--- src/rtl/timer_arb_pkg.sv ---
// Shared types and constants for the timer arbiter: FSM state encoding and tick divisors.
package timer_arb_pkg;

  typedef enum logic [1:0] {
    IDLE = 2'd0,
    LOAD = 2'd1,
    RUN  = 2'd2,
    DONE = 2'd3
  } state_e;

  localparam int TICK_DIV_DEFAULT = 100_000_000;
  localparam int TICK_DIV_SIM     = 4;

endpackage

--- src/rtl/tick_prescaler.sv ---
// Coarse tick generator: prescaler wrapping every TICK_DIV cycles plus a tick counter
// that flags the wrap on which the requested duration completes.
module tick_prescaler
  import timer_arb_pkg::*;
#(
  parameter int DUR_W    = 8,
  parameter int TICK_DIV = TICK_DIV_DEFAULT
) (
  input  logic             clk,
  input  logic             reset,
  input  logic             clr,
  input  logic             en,
  input  logic [DUR_W-1:0] dur,
  output logic             tick,
  output logic             last
);

  localparam int PRE_W = (TICK_DIV > 1) ? $clog2(TICK_DIV) : 1;

  logic [PRE_W-1:0] pre_q, pre_d;
  logic [DUR_W-1:0] cnt_q, cnt_d;
  logic [DUR_W:0]   cnt_p1;

  always_comb begin
    pre_d  = pre_q;
    cnt_d  = cnt_q;
    cnt_p1 = {1'b0, cnt_q} + {{DUR_W{1'b0}}, 1'b1};
    tick   = en && (pre_q == PRE_W'(TICK_DIV - 1));
    last   = tick && (cnt_p1 == {1'b0, dur});
    if (clr) begin
      pre_d = '0;
      cnt_d = '0;
    end else if (en) begin
      if (tick) begin
        pre_d = '0;
        // Hold on the final wrap so the counter can never roll over.
        if (!last) cnt_d = cnt_p1[DUR_W-1:0];
      end else begin
        pre_d = pre_q + {{(PRE_W-1){1'b0}}, 1'b1};
      end
    end
  end

  always_ff @(posedge clk) begin
    if (reset) begin
      pre_q <= '0;
      cnt_q <= '0;
    end else begin
      pre_q <= pre_d;
      cnt_q <= cnt_d;
    end
  end

endmodule

--- src/rtl/timer_arbiter.sv ---
// Round-robin arbiter sharing one coarse-tick countdown timer among N_REQ requesters.
// Optional owner abort via `cancel` when TIMER_ARB_CANCEL_EN is defined.
module timer_arbiter
  import timer_arb_pkg::*;
#(
  parameter int N_REQ    = 4,
  parameter int DUR_W    = 8,
  parameter int TICK_DIV = TICK_DIV_DEFAULT
) (
  input  logic                   clk,
  input  logic                   reset,
  input  logic [N_REQ-1:0]       req,
  input  logic [N_REQ*DUR_W-1:0] dur,
`ifdef TIMER_ARB_CANCEL_EN
  input  logic [N_REQ-1:0]       cancel,
`endif
  output logic [N_REQ-1:0]       grant,
  output logic [N_REQ-1:0]       done,
  output logic                   busy,
  output logic [1:0]             dbg_state
);

  // Handshake: req[i] is a level held until done[i]; it is only sampled in IDLE.
  // grant[owner] is high through LOAD/RUN, done[owner] pulses for the single DONE cycle.
  localparam int IDX_W = (N_REQ > 1) ? $clog2(N_REQ) : 1;

  state_e           state_q, state_d;
  logic [IDX_W-1:0] owner_q, owner_d;
  logic [IDX_W-1:0] rr_q, rr_d;
  logic [DUR_W-1:0] dur_q, dur_d;

  logic [IDX_W-1:0] pick;
  logic             found;
  logic [IDX_W-1:0] next_ptr;
  logic [N_REQ-1:0] owner_oh;
  logic             cancel_hit;
  logic             tick_unused;
  logic             last;
  int               j;

  tick_prescaler #(
    .DUR_W    (DUR_W),
    .TICK_DIV (TICK_DIV)
  ) u_tick (
    .clk   (clk),
    .reset (reset),
    .clr   (state_q == LOAD),
    .en    (state_q == RUN),
    .dur   (dur_q),
    .tick  (tick_unused),
    .last  (last)
  );

  always_comb begin
    pick  = '0;
    found = 1'b0;
    j     = 0;
    // First set request at or above rr_q, wrapping around.
    for (int k = 0; k < N_REQ; k++) begin
      j = int'(rr_q) + k;
      if (j >= N_REQ) j = j - N_REQ;
      if (!found && req[j]) begin
        found = 1'b1;
        pick  = IDX_W'(j);
      end
    end
  end

  always_comb begin
    next_ptr = (owner_q == IDX_W'(N_REQ - 1)) ? '0 : owner_q + {{(IDX_W-1){1'b0}}, 1'b1};
    owner_oh = N_REQ'(1) << owner_q;
`ifdef TIMER_ARB_CANCEL_EN
    cancel_hit = cancel[owner_q];
`else
    cancel_hit = 1'b0;
`endif
  end

  always_comb begin
    state_d = state_q;
    owner_d = owner_q;
    rr_d    = rr_q;
    dur_d   = dur_q;
    case (state_q)
      IDLE: begin
        if (found) begin
          owner_d = pick;
          dur_d   = dur[int'(pick)*DUR_W +: DUR_W];
          state_d = LOAD;
        end
      end
      LOAD: begin
        if (cancel_hit) begin
          rr_d    = next_ptr;
          state_d = IDLE;
        end else if (dur_q == '0) begin
          state_d = DONE;
        end else begin
          state_d = RUN;
        end
      end
      RUN: begin
        if (cancel_hit) begin
          rr_d    = next_ptr;
          state_d = IDLE;
        end else if (last) begin
          state_d = DONE;
        end
      end
      DONE: begin
        rr_d    = next_ptr;
        state_d = IDLE;
      end
      default: state_d = IDLE;
    endcase
  end

  always_ff @(posedge clk) begin
    if (reset) begin
      state_q <= IDLE;
      owner_q <= '0;
      rr_q    <= '0;
      dur_q   <= '0;
    end else begin
      state_q <= state_d;
      owner_q <= owner_d;
      rr_q    <= rr_d;
      dur_q   <= dur_d;
    end
  end

  always_comb begin
    grant     = ((state_q == LOAD) || (state_q == RUN)) ? owner_oh : '0;
    done      = (state_q == DONE) ? owner_oh : '0;
    busy      = (state_q != IDLE);
    dbg_state = state_q;
  end

endmodule

--- config.mk ---
export PLATFORM = asap7
export DESIGN_NAME = timer_arbiter
export DESIGN_NICKNAME = d
export VERILOG_FILES = /design/src/rtl/timer_arb_pkg.sv /design/src/rtl/tick_prescaler.sv /design/src/rtl/timer_arbiter.sv
export SDC_FILE = /design/constraint.sdc
export NUM_CORES = 1
export LEC_CHECK = 0
export BUFFER_PORTS_ARGS = -buffer_cell BUFx2_ASAP7_75t_R
export CORE_ASPECT_RATIO = 1.5
export CORE_MARGIN = 2
export CORE_UTILIZATION = 25
export CORNER = TC
export DETAILED_ROUTE_END_ITERATION = 12
export HOLD_SLACK_MARGIN = 6.0
export PLACE_DENSITY = 0.51
export SYNTH_ARGS = -nofsm -noshare
export SYNTH_HDL_FRONTEND = slang
export SYNTH_HIERARCHICAL = 1
export SYNTH_MINIMUM_KEEP_SIZE = 0
export SYNTH_SLANG_ARGS = --single-unit
--- constraint.sdc ---
# times in ps, capacitances in fF
create_clock -name clk -period 550 [get_ports clk]
set_clock_uncertainty 15 [all_clocks]
set_input_delay 55 -clock clk [delete_from_list [all_inputs] [get_ports clk]]
set_output_delay 55 -clock clk [all_outputs]
set_load 5 [all_outputs]
==> metrics.csv, run 1 <==
metric,value,unit
Post-DP HPWL,843,um
CP dominant cell by count,INVx1,
dominant cells by area after synthesis,"DFFHQNx1, OA31x2, AND3x1",
status,"complete, no violations",
"Reg clk slew, reported paths",33,ps
ratio of cells with drive above 1 in the final layout,0.394,
multi-input logic area,30.6,um2
Row Count,62,
total congestion overflow,0,
Crit path max-delay family,simple AND/OR/NAND/NOR gates,
critical path arrival,486,ps
endpoint class of the critical path,register,
core area,188,um2
Crit path buffers/inverters,2,
io pins,49,
"count leader, synth",DFFHQNx1,
CP max stage cell,DFFHQNx1,
RSZ-0062 raised after global routing,no,
CP max FO,9,
DRT Pass-1 Iters,3,
Comb power frac,0.302,
Layout Nets,454,
HP Start,reset,
first-pass GRT wire length,1610,um
syn_area_per_cell,0.127,um2
"Distinct cells, synth",32,
pre-CTS setup slack,104,ps
Initial Utilization,0.254,
Slew @ Worst Pin,171,ps
cts hold-fix bufs,0,
Final Max Tran Viols,0,
Total Routing Usage GR,0.0385,
Placer Congestion,0.525,
P_leak,44.8,nW
CTS-repair resized insts,0,
area grow syn2layout,13.8,%
M4 wire length,81,um
clk root buf,BUFx4,
total power density per cell area,4700,nW/um2
initial DRC count,76,
die area,320,um2
storage element area,14.3,um2
I/O Buffers,48,
net switching power,0.0855,mW
Crit path required time,585,ps
post-synth top area share,0.299,
postcts setup bufs,0,
critical path class,register to register,
crit-path cells,INVx1 -> AND2x2 -> INVx1 -> OR5x1 -> OR3x2 -> OR4x1 -> OR3x1 -> XOR2x2 -> AND2x4,
Post-synth ARST share,0,
ANT nets after route,0,
Slew headroom,0.465,
max_cap viols,0,
Tmin final,452,ps
synthesized cell area,47.8,um2
VDD IR max,0.00175,V
Die X,15.3,um
Post-synth top cells,"DFFHQNx1, AND3x1, INVx1, AND2x2, OA211x2",
DRC,0,
syn_nets,414,
cell-internal power,0.170,mW
CP max stage delay,83,ps
post-detailed-route wirelength per cell,1.89,um
Post-synth top flop,DFFHQNx1,
M2 wire length,320,um
Setup Viol. Count Final,0,
Sw Share,0.334,
Worst Setup SP,dbg_state[1]$_SDFFE_PP0P_,
Hold Fails Final Rpt,0,
Clock Latency Late Sink,61,ps
Clock Power Share,0.216,
Max Buffers Root-to-Sink,2,
Yosys Warn Count,33,
Mapped Cells,376,
worst min-delay path class,primary input to register,
startpoint type of the worst setup path,register,
Final WS setup,98.4,ps
"Power, Total",0.256,mW
CTS tree,built,
Total Wirelength,1020,um
Via Count,3416,
"area leader, netlist",DFFHQNx1,
Sink Count,49,
Setup TNS,0,ps
worst r2r src,dbg_state[1]$_SDFFE_PP0P_,
Die Y,20.9,um
vias in the first global route,3337,
largest net degree at the start of global routing,24,
sequential area share after synthesis,0.299,
maximum clock rate,2210,MHz
via density per instance,6.33,
post-layout util,0.289,
Inserted Diodes,0,
period utilization,0.821,
share of power burned in registers,0.482,
wire length on M3,584,um
# H-tree levels,2,
CTS Buf Count,5,
# fillers,892,
synthesis-stage register bit count,49,
## tightest hold or removal path, stage by stage
cell and delay [ps]:
BUFx2 17, INVx1 19, OA21x2 23
## per-stage QoR
stage               instance area (um2)  instances  hold WS, ps
CTS                                54.4        540         19.8
finish                             54.4        540         19.6
floorplan                          47.8        376         50.5
global route                       54.4        540         20.3
detailed placement                 53.7        533         53.5
global placement                   53.7        533         52.8
## layout by cell type (no fill, tap or decap), drive strengths merged
cell type and n:
OR4 12, AND4 1, AO21 18, AND5 2
INV 40, NOR3 1, XNOR2 8, OAI21 12
OA31 16, AOI21 3, AND2 28, OR2 8
OA211 26, NAND3 2, OR5 9, BUF 53
NOR2 8, NAND2 21, AND3 39, XOR2 12
DFFHQN 49, OR3 24, AO221 10, OA21 5
OA22 1, AO22 8
## routing by layer
metal | track usage | vias up | share of wire
M1 | - | 1448 | -
M2 | 0.0618 | 1838 | 0.31
M3 | 0.0932 | 100 | 0.57
M4 | 0.0196 | 30 | 0.080
M5 | 0.00996 | 0 | 0.030
M6 | 0 | 0 | 0
M7 | 0 | - | 0
## cells by family after synthesis
group	count (synthesis)	synth area share
simple gates	155	0.300
compound gates	99	0.273
buf+inv	53	0.0610
flops	49	0.299
xor+xnor	20	0.0671
## path summary, 6_finish.rpt
path | end | slack, ps | cells past startpoint
worst max register to register | u_tick/pre_q[23]$_SDFFE_PP0P_ | 98 | 9
worst max-delay path | u_tick/pre_q[23]$_SDFFE_PP0P_ | 98 | 9
worst min register to register | u_tick/pre_q[1]$_SDFFE_PP0P_ | 53 | 2
worst min-delay path | dbg_state[0]$_SDFFE_PP0P_ | 20 | 3
## cell type report
cell class                      instances  area share
Clock buffer                            5     0.00938
Sequential cell                        49       0.263
Inverter                               38      0.0314
Timing Repair Buffer                   48      0.0643
Tap cell                              124      0.0665
Multi-Input combinational cell        274       0.562
Clock inverter                          2     0.00348
## power by group through the flow
stage,logic [mW],clock network (mW),registers (mW)
2_1_floorplan,0.0686,0,0.123
3_3_place_gp,0.0779,0,0.128
3_5_place_dp,0.0785,0,0.128
4_1_cts,0.0786,0.0573,0.124
5_1_grt,0.0818,0.0599,0.124
6_report,0.0774,0.0552,0.123
## state kept, by name, summed over array words and instances (netlist names)
signal	cells
u_tick/cnt_q	8
u_tick/pre_q	27
dbg_state	2
rr_q	2
owner_q	2
dur_q	8
No activity file was read; power rests on OpenSTA's default activity.
==> run 2: changes to the inputs <==
Settings changed: PLACE_DENSITY 0.51 to 0.52.
Clock period 550 ps to 410 ps, I/O delays scaled along.
==> run 2 against run 1 <==
Count of clock-buffer cells in the layout rose by 2; hold slack worse by 11 ps; sequential power rose by 32%; clock power rose by 38%; final cell count is 3.7% higher; design area up 3.3%; register-to-register slack got worse by 82 ps; combinational power is 45% higher; via count grew 4.3%; global-route usage rose by 0.15 points; critical endpoint is now u_tick/pre_q[24]$_SDFFE_PP0P_.
==> metrics.csv, run 2 (synthesis results as in run 1) <==
metric,value,unit
M2 wire length,333,um
clk root buf,BUFx4,
cts hold-fix bufs,0,
Max Buffers Root-to-Sink,2,
ratio of cells with drive above 1 in the final layout,0.427,
Crit path required time,443,ps
Setup TNS,0,ps
post-detailed-route wirelength per cell,1.87,um
dpl cell area,55.4,um2
initial DRC count,50,
Hold Fails Final Rpt,0,
largest net degree at the start of global routing,23,
via density per instance,6.36,
VDD IR max,0.00284,V
Row Count,62,
Sink Count,49,
ANT nets after route,0,
Die Y,20.9,um
I/O Buffers,48,
vias in the first global route,3552,
Tmin final,394,ps
P_leak,48.5,nW
area grow syn2layout,17.5,%
Largest Register,u_tick/pre_q,
Total Wirelength,1050,um
critical path class,register to register,
maximum clock rate,2540,MHz
Total Routing Usage GR,0.0400,
"Reg clk slew, reported paths",28,ps
DRT Pass-1 Iters,4,
Final Max Tran Viols,0,
status,"complete, no violations",
Hold WS,8.28,ps
Layout Nets,473,
max_cap viols,0,
first-pass GRT wire length,1680,um
Placer Congestion,0.520,
Via Count,3563,
most frequent cells in the layout,"BUFx2, DFFHQNx1, AND3x1, INVx1, AND2x2",
total congestion overflow,0,
RSZ-0062 raised after global routing,no,
Slew headroom,0.703,
endpoint class of the critical path,register,
wire length on M3,606,um
io pins,49,
worst min-delay path class,primary input to register,
CP max FO,7,
max FFs per register,27,
Clock Latency Late Sink,59,ps
Die X,15.3,um
critical path arrival,427,ps
DRC,0,
total power density per cell area,6230,nW/um2
postcts setup bufs,0,
core area,188,um2
largest registers,"u_tick/pre_q x27, dur_q x8, u_tick/cnt_q x8",
startpoint type of the worst setup path,register,
CTS-repair resized insts,0,
Slew @ Worst Pin,95.0,ps
Post-DP HPWL,869,um
die area,320,um2
Setup Viol. Count Final,0,
CTS tree,built,
Inserted Diodes,0,
M4 wire length,76,um
CTS Buf Count,5,
Initial Utilization,0.254,
# H-tree levels,2,
post-route cell area,56.2,um2
period utilization,0.961,
run 2: cell count changes in the layout (fill, tap and decap cells not counted), sizes merged:
| cell | delta |
|---|---|
| INV | -1 |
| BUF | +21 |
run 2: path summary, 6_finish.rpt:
| path | start | to | slack [ps] | depth (start not counted) |
|---|---|---|---|---|
| worst min-delay path | reset | dbg_state[0]$_SDFFE_PP0P_ | 8 | 3 |
| worst max-delay path | dbg_state[1]$_SDFFE_PP0P_ | u_tick/pre_q[24]$_SDFFE_PP0P_ | 16 | 9 |
| worst min register to register | u_tick/pre_q[1]$_SDFFE_PP0P_ | u_tick/pre_q[1]$_SDFFE_PP0P_ | 53 | 2 |
| worst max register to register | dbg_state[1]$_SDFFE_PP0P_ | u_tick/pre_q[24]$_SDFFE_PP0P_ | 16 | 9 |
run 2: area by class of cell:
cell class	count	area (um2)
Fill cell	890	132
Multi-Input combinational cell	274	30.6
Sequential cell	49	14.3
Timing Repair Buffer	67	5.16
Tap cell	124	3.62
Inverter	38	1.75
Clock buffer	7	0.700
Clock inverter	1	0.0729
run 2: per-stage QoR:
stage          cells  utilization  power (mW)  setup WS, ps
2_1_floorplan    376            -       0.259          1.01
3_3_place_gp     552        0.295       0.280          20.6
3_5_place_dp     552        0.295       0.281          18.4
4_1_cts          560        0.299       0.353          17.2
5_1_grt          560        0.299       0.362          6.13
6_report         560        0.299       0.350          16.1
run 2: routing by layer:
metal,track usage,vias up,share of wire
M2,0.0633,1936,0.32
M1,-,1487,-
M6,0,0,0
M5,0.00945,0,0.028
M3,0.0996,112,0.58
M7,0,-,0
M4,0.0183,28,0.073
run 2: power by group:
group	total [mW]	internal (mW)	leakage, nW	switching [mW]
combinational	0.112	0.0518	36.8	0.0601
sequential	0.162	0.155	10.8	0.00737
clock	0.0763	0.0301	0.878	0.0462
total	0.350	0.236	48.5	0.114
run 2: critical path: stages (launching register included):
cell	delay, ps
DFFHQNx1	64
INVx3	13
AND2x2	23
INVx2	14
OR5x1	51
OR5x1	57
OR4x1	49
OR4x1	43
XOR2x2	35
AND2x2	19
==> run 3: changes to the inputs <==
Settings changed: CTS_CLUSTER_DIAMETER set to 50, PLACE_DENSITY 0.52 to 0.53, SYNTH_HIERARCHICAL 1 to not set, SYNTH_MINIMUM_KEEP_SIZE 0 to not set.
==> run 3 against run 2 <==
Global-route usage is 0.31 points lower; area after synthesis is 7.1% lower; combinational power is 100% higher; setup slack better by 8.3 ps; die area is 5.6% lower; power is 46% higher; via count is 11% lower; final cell count is 4.3% lower; count of clock-buffer cells in the layout stayed put; sequential cell count stayed put; wire length is 14% lower; highest routed layer unchanged.
==> metrics.csv, run 3 <==
metric,value,unit
Die X,14.9,um
Sink Count,49,
Worst Hold Depth,3,
Post-DP HPWL,738,um
startpoint type of the worst setup path,register,
crit-path cells,OR4x1 -> OR5x1 -> OR3x1 -> OR5x1 -> OR5x1 -> XOR2x2 -> AND2x4,
Setup TNS,0,ps
core area,172,um2
largest registers,"u_tick.pre_q x27, dur_q x8, u_tick.cnt_q x8",
RSZ-0062 raised after global routing,no,
maximum clock rate,2590,MHz
cts hold-fix bufs,0,
# H-tree levels,2,
hold endpoint,dur_q[1]$_SDFFE_PP0P_,
Layout Nets,455,
synthesis-stage register bit count,49,
max_cap viols,0,
CP max stage cell,DFFHQNx1,
dominant cells by area after synthesis,"DFFHQNx1, AND2x2, OR3x1",
P_leak,46.2,nW
DRC,0,
Inserted Diodes,0,
CP max stage delay,67,ps
ANT nets after route,0,
status,"complete, no violations",
HP Start,reset,
io pins,49,
worst r2r path cells,7,
vias in the first global route,3276,
worst r2r src,u_tick.pre_q[5]$_SDFFE_PP0P_,
total congestion overflow,0,
syn_area_per_cell,0.122,um2
Largest Register,u_tick.pre_q,
"area leader, netlist",DFFHQNx1,
max FFs per register,27,
post-synth top area share,0.322,
critical path arrival,420,ps
Setup Viol. Count Final,0,
Slew @ Worst Pin,109,ps
endpoint class of the critical path,register,
"Distinct cells, synth",30,
Post-synth ARST share,0,
VDD IR max,0.00252,V
CP dominant cell by count,OR5x1,
Total Wirelength,903,um
Post-synth top cells,"AND2x2, DFFHQNx1, OR3x1, INVx1, AND3x1",
CTS Buf Count,5,
Crit path buffers/inverters,0,
Post-synth top flop,DFFHQNx1,
CTS-repair resized insts,0,
Die Y,20.3,um
"count leader, synth",AND2x2,
Crit path max-delay family,simple AND/OR/NAND/NOR gates,
critical path class,register to register,
Mapped Cells,365,
sequential area share after synthesis,0.322,
RR Endpoint,u_tick.pre_q[24]$_SDFFE_PP0P_,
"Reg clk slew, reported paths",29,ps
I/O Buffers,48,
post-detailed-route wirelength per cell,1.68,um
CP max FO,4,
via density per instance,5.90,
Yosys Warn Count,1,
postcts setup bufs,0,
Placer Congestion,0.542,
synthesized cell area,44.4,um2
Crit path required time,444,ps
area grow syn2layout,17.3,%
DRT Pass-1 Iters,3,
Max Buffers Root-to-Sink,2,
largest net degree at the start of global routing,18,
multi-input logic area,27.7,um2
Clock Latency Late Sink,60,ps
Total Routing Usage GR,0.0369,
ratio of cells with drive above 1 in the final layout,0.426,
worst min-delay path class,primary input to register,
storage element area,14.3,um2
Via Count,3161,
Row Count,59,
CTS tree,built,
period utilization,0.940,
die area,302,um2
Hold Fails Final Rpt,0,
"Power, Total",0.510,mW
syn_nets,403,
Tmin final,386,ps
clk root buf,BUFx4,
"commonest non-fill, non-tap cell in the layout",AND2x2,
Slew headroom,0.659,
first-pass GRT wire length,1510,um
Reg2Reg Setup Slack,24,ps
Initial Utilization,0.258,
# fillers,827,
total power density per cell area,9790,nW/um2
most frequent cells in the layout,"AND2x2, BUFx2, DFFHQNx1, OR3x1, INVx1",
initial DRC count,27,
Hold WS,8.88,ps
Final Max Tran Viols,0,
-- run 3: changes by cell type after synthesis, sizes merged, moves of 11 or more --
cell   before  now
OA31       16    1
OR3        24   35
AND3       39   28
OA211      26    6
AND2       28   53
INV        38   27
-- run 3: worst max-delay path by stage --
stage,endpoint,slack (ps),cells past startpoint,start
floorplan,u_tick.pre_q[24]$_SDFFE_PP0P_,33,7,u_tick.pre_q[0]$_SDFFE_PP0P_
global placement,u_tick.pre_q[24]$_SDFFE_PP0P_,32,7,u_tick.pre_q[5]$_SDFFE_PP0P_
detailed placement,u_tick.pre_q[24]$_SDFFE_PP0P_,27,7,u_tick.pre_q[5]$_SDFFE_PP0P_
CTS,u_tick.pre_q[24]$_SDFFE_PP0P_,24,7,u_tick.pre_q[5]$_SDFFE_PP0P_
global route,u_tick.pre_q[24]$_SDFFE_PP0P_,16,7,u_tick.pre_q[5]$_SDFFE_PP0P_
finish,u_tick.pre_q[24]$_SDFFE_PP0P_,24,7,u_tick.pre_q[5]$_SDFFE_PP0P_
-- run 3: area by class of cell --
class / count / area share
Inverter: 27 / 0.0232
Clock buffer: 7 / 0.0151
Multi-Input combinational cell: 274 / 0.532
Sequential cell: 49 / 0.274
Clock inverter: 1 / 0.00224
Tap cell: 118 / 0.0661
Timing Repair Buffer: 60 / 0.0873
-- run 3: worst min-delay path: cells and delay by family --
family / cells / cell delay, ps
and+or+nand+nor: 1 / 12
buffers and inverters: 1 / 26
AOI/OAI and AO/OA: 1 / 20
-- run 3: routing by layer --
| metal | wire [um] | global-route usage | vias up | part of all wire |
|---|---|---|---|---|
| M3 | 467 | 0.0817 | 108 | 0.52 |
| M2 | 318 | 0.0642 | 1671 | 0.35 |
| M5 | 22 | 0.0104 | 0 | 0.024 |
| M7 | 0 | 0 | - | 0 |
| M6 | 0 | 0 | 0 | 0 |
| M4 | 94 | 0.0223 | 16 | 0.10 |
| M1 | - | - | 1366 | - |
-- run 3: report_power, final --
group	switching, mW	internal [mW]
logic	0.116	0.109
clock network	0.0476	0.0366
registers	0.0266	0.173
total	0.191	0.319
-- run 3: logic make-up (layout without fill, tap and decap cells) --
group                     Yosys count  in the layout  synth area share
xor gates and xnor gates           21             21            0.0759
buffers and inverters              42             95            0.0542
DFF                                49             49             0.322
AOI/OAI and AO/OA                  60             60             0.148
and+or+nand+nor                   193            193             0.400
-- run 3: per-stage QoR --
step	std cells	area, um2	setup slack [ps]	utilization
after floorplan	365	44.4	32.8	-
after global placement	528	51.2	32.2	0.298
after detailed placement	528	51.2	27.3	0.298
after CTS	536	52.1	24.4	0.303
after global routing	536	52.1	15.9	0.303
final	536	52.1	24.4	0.303
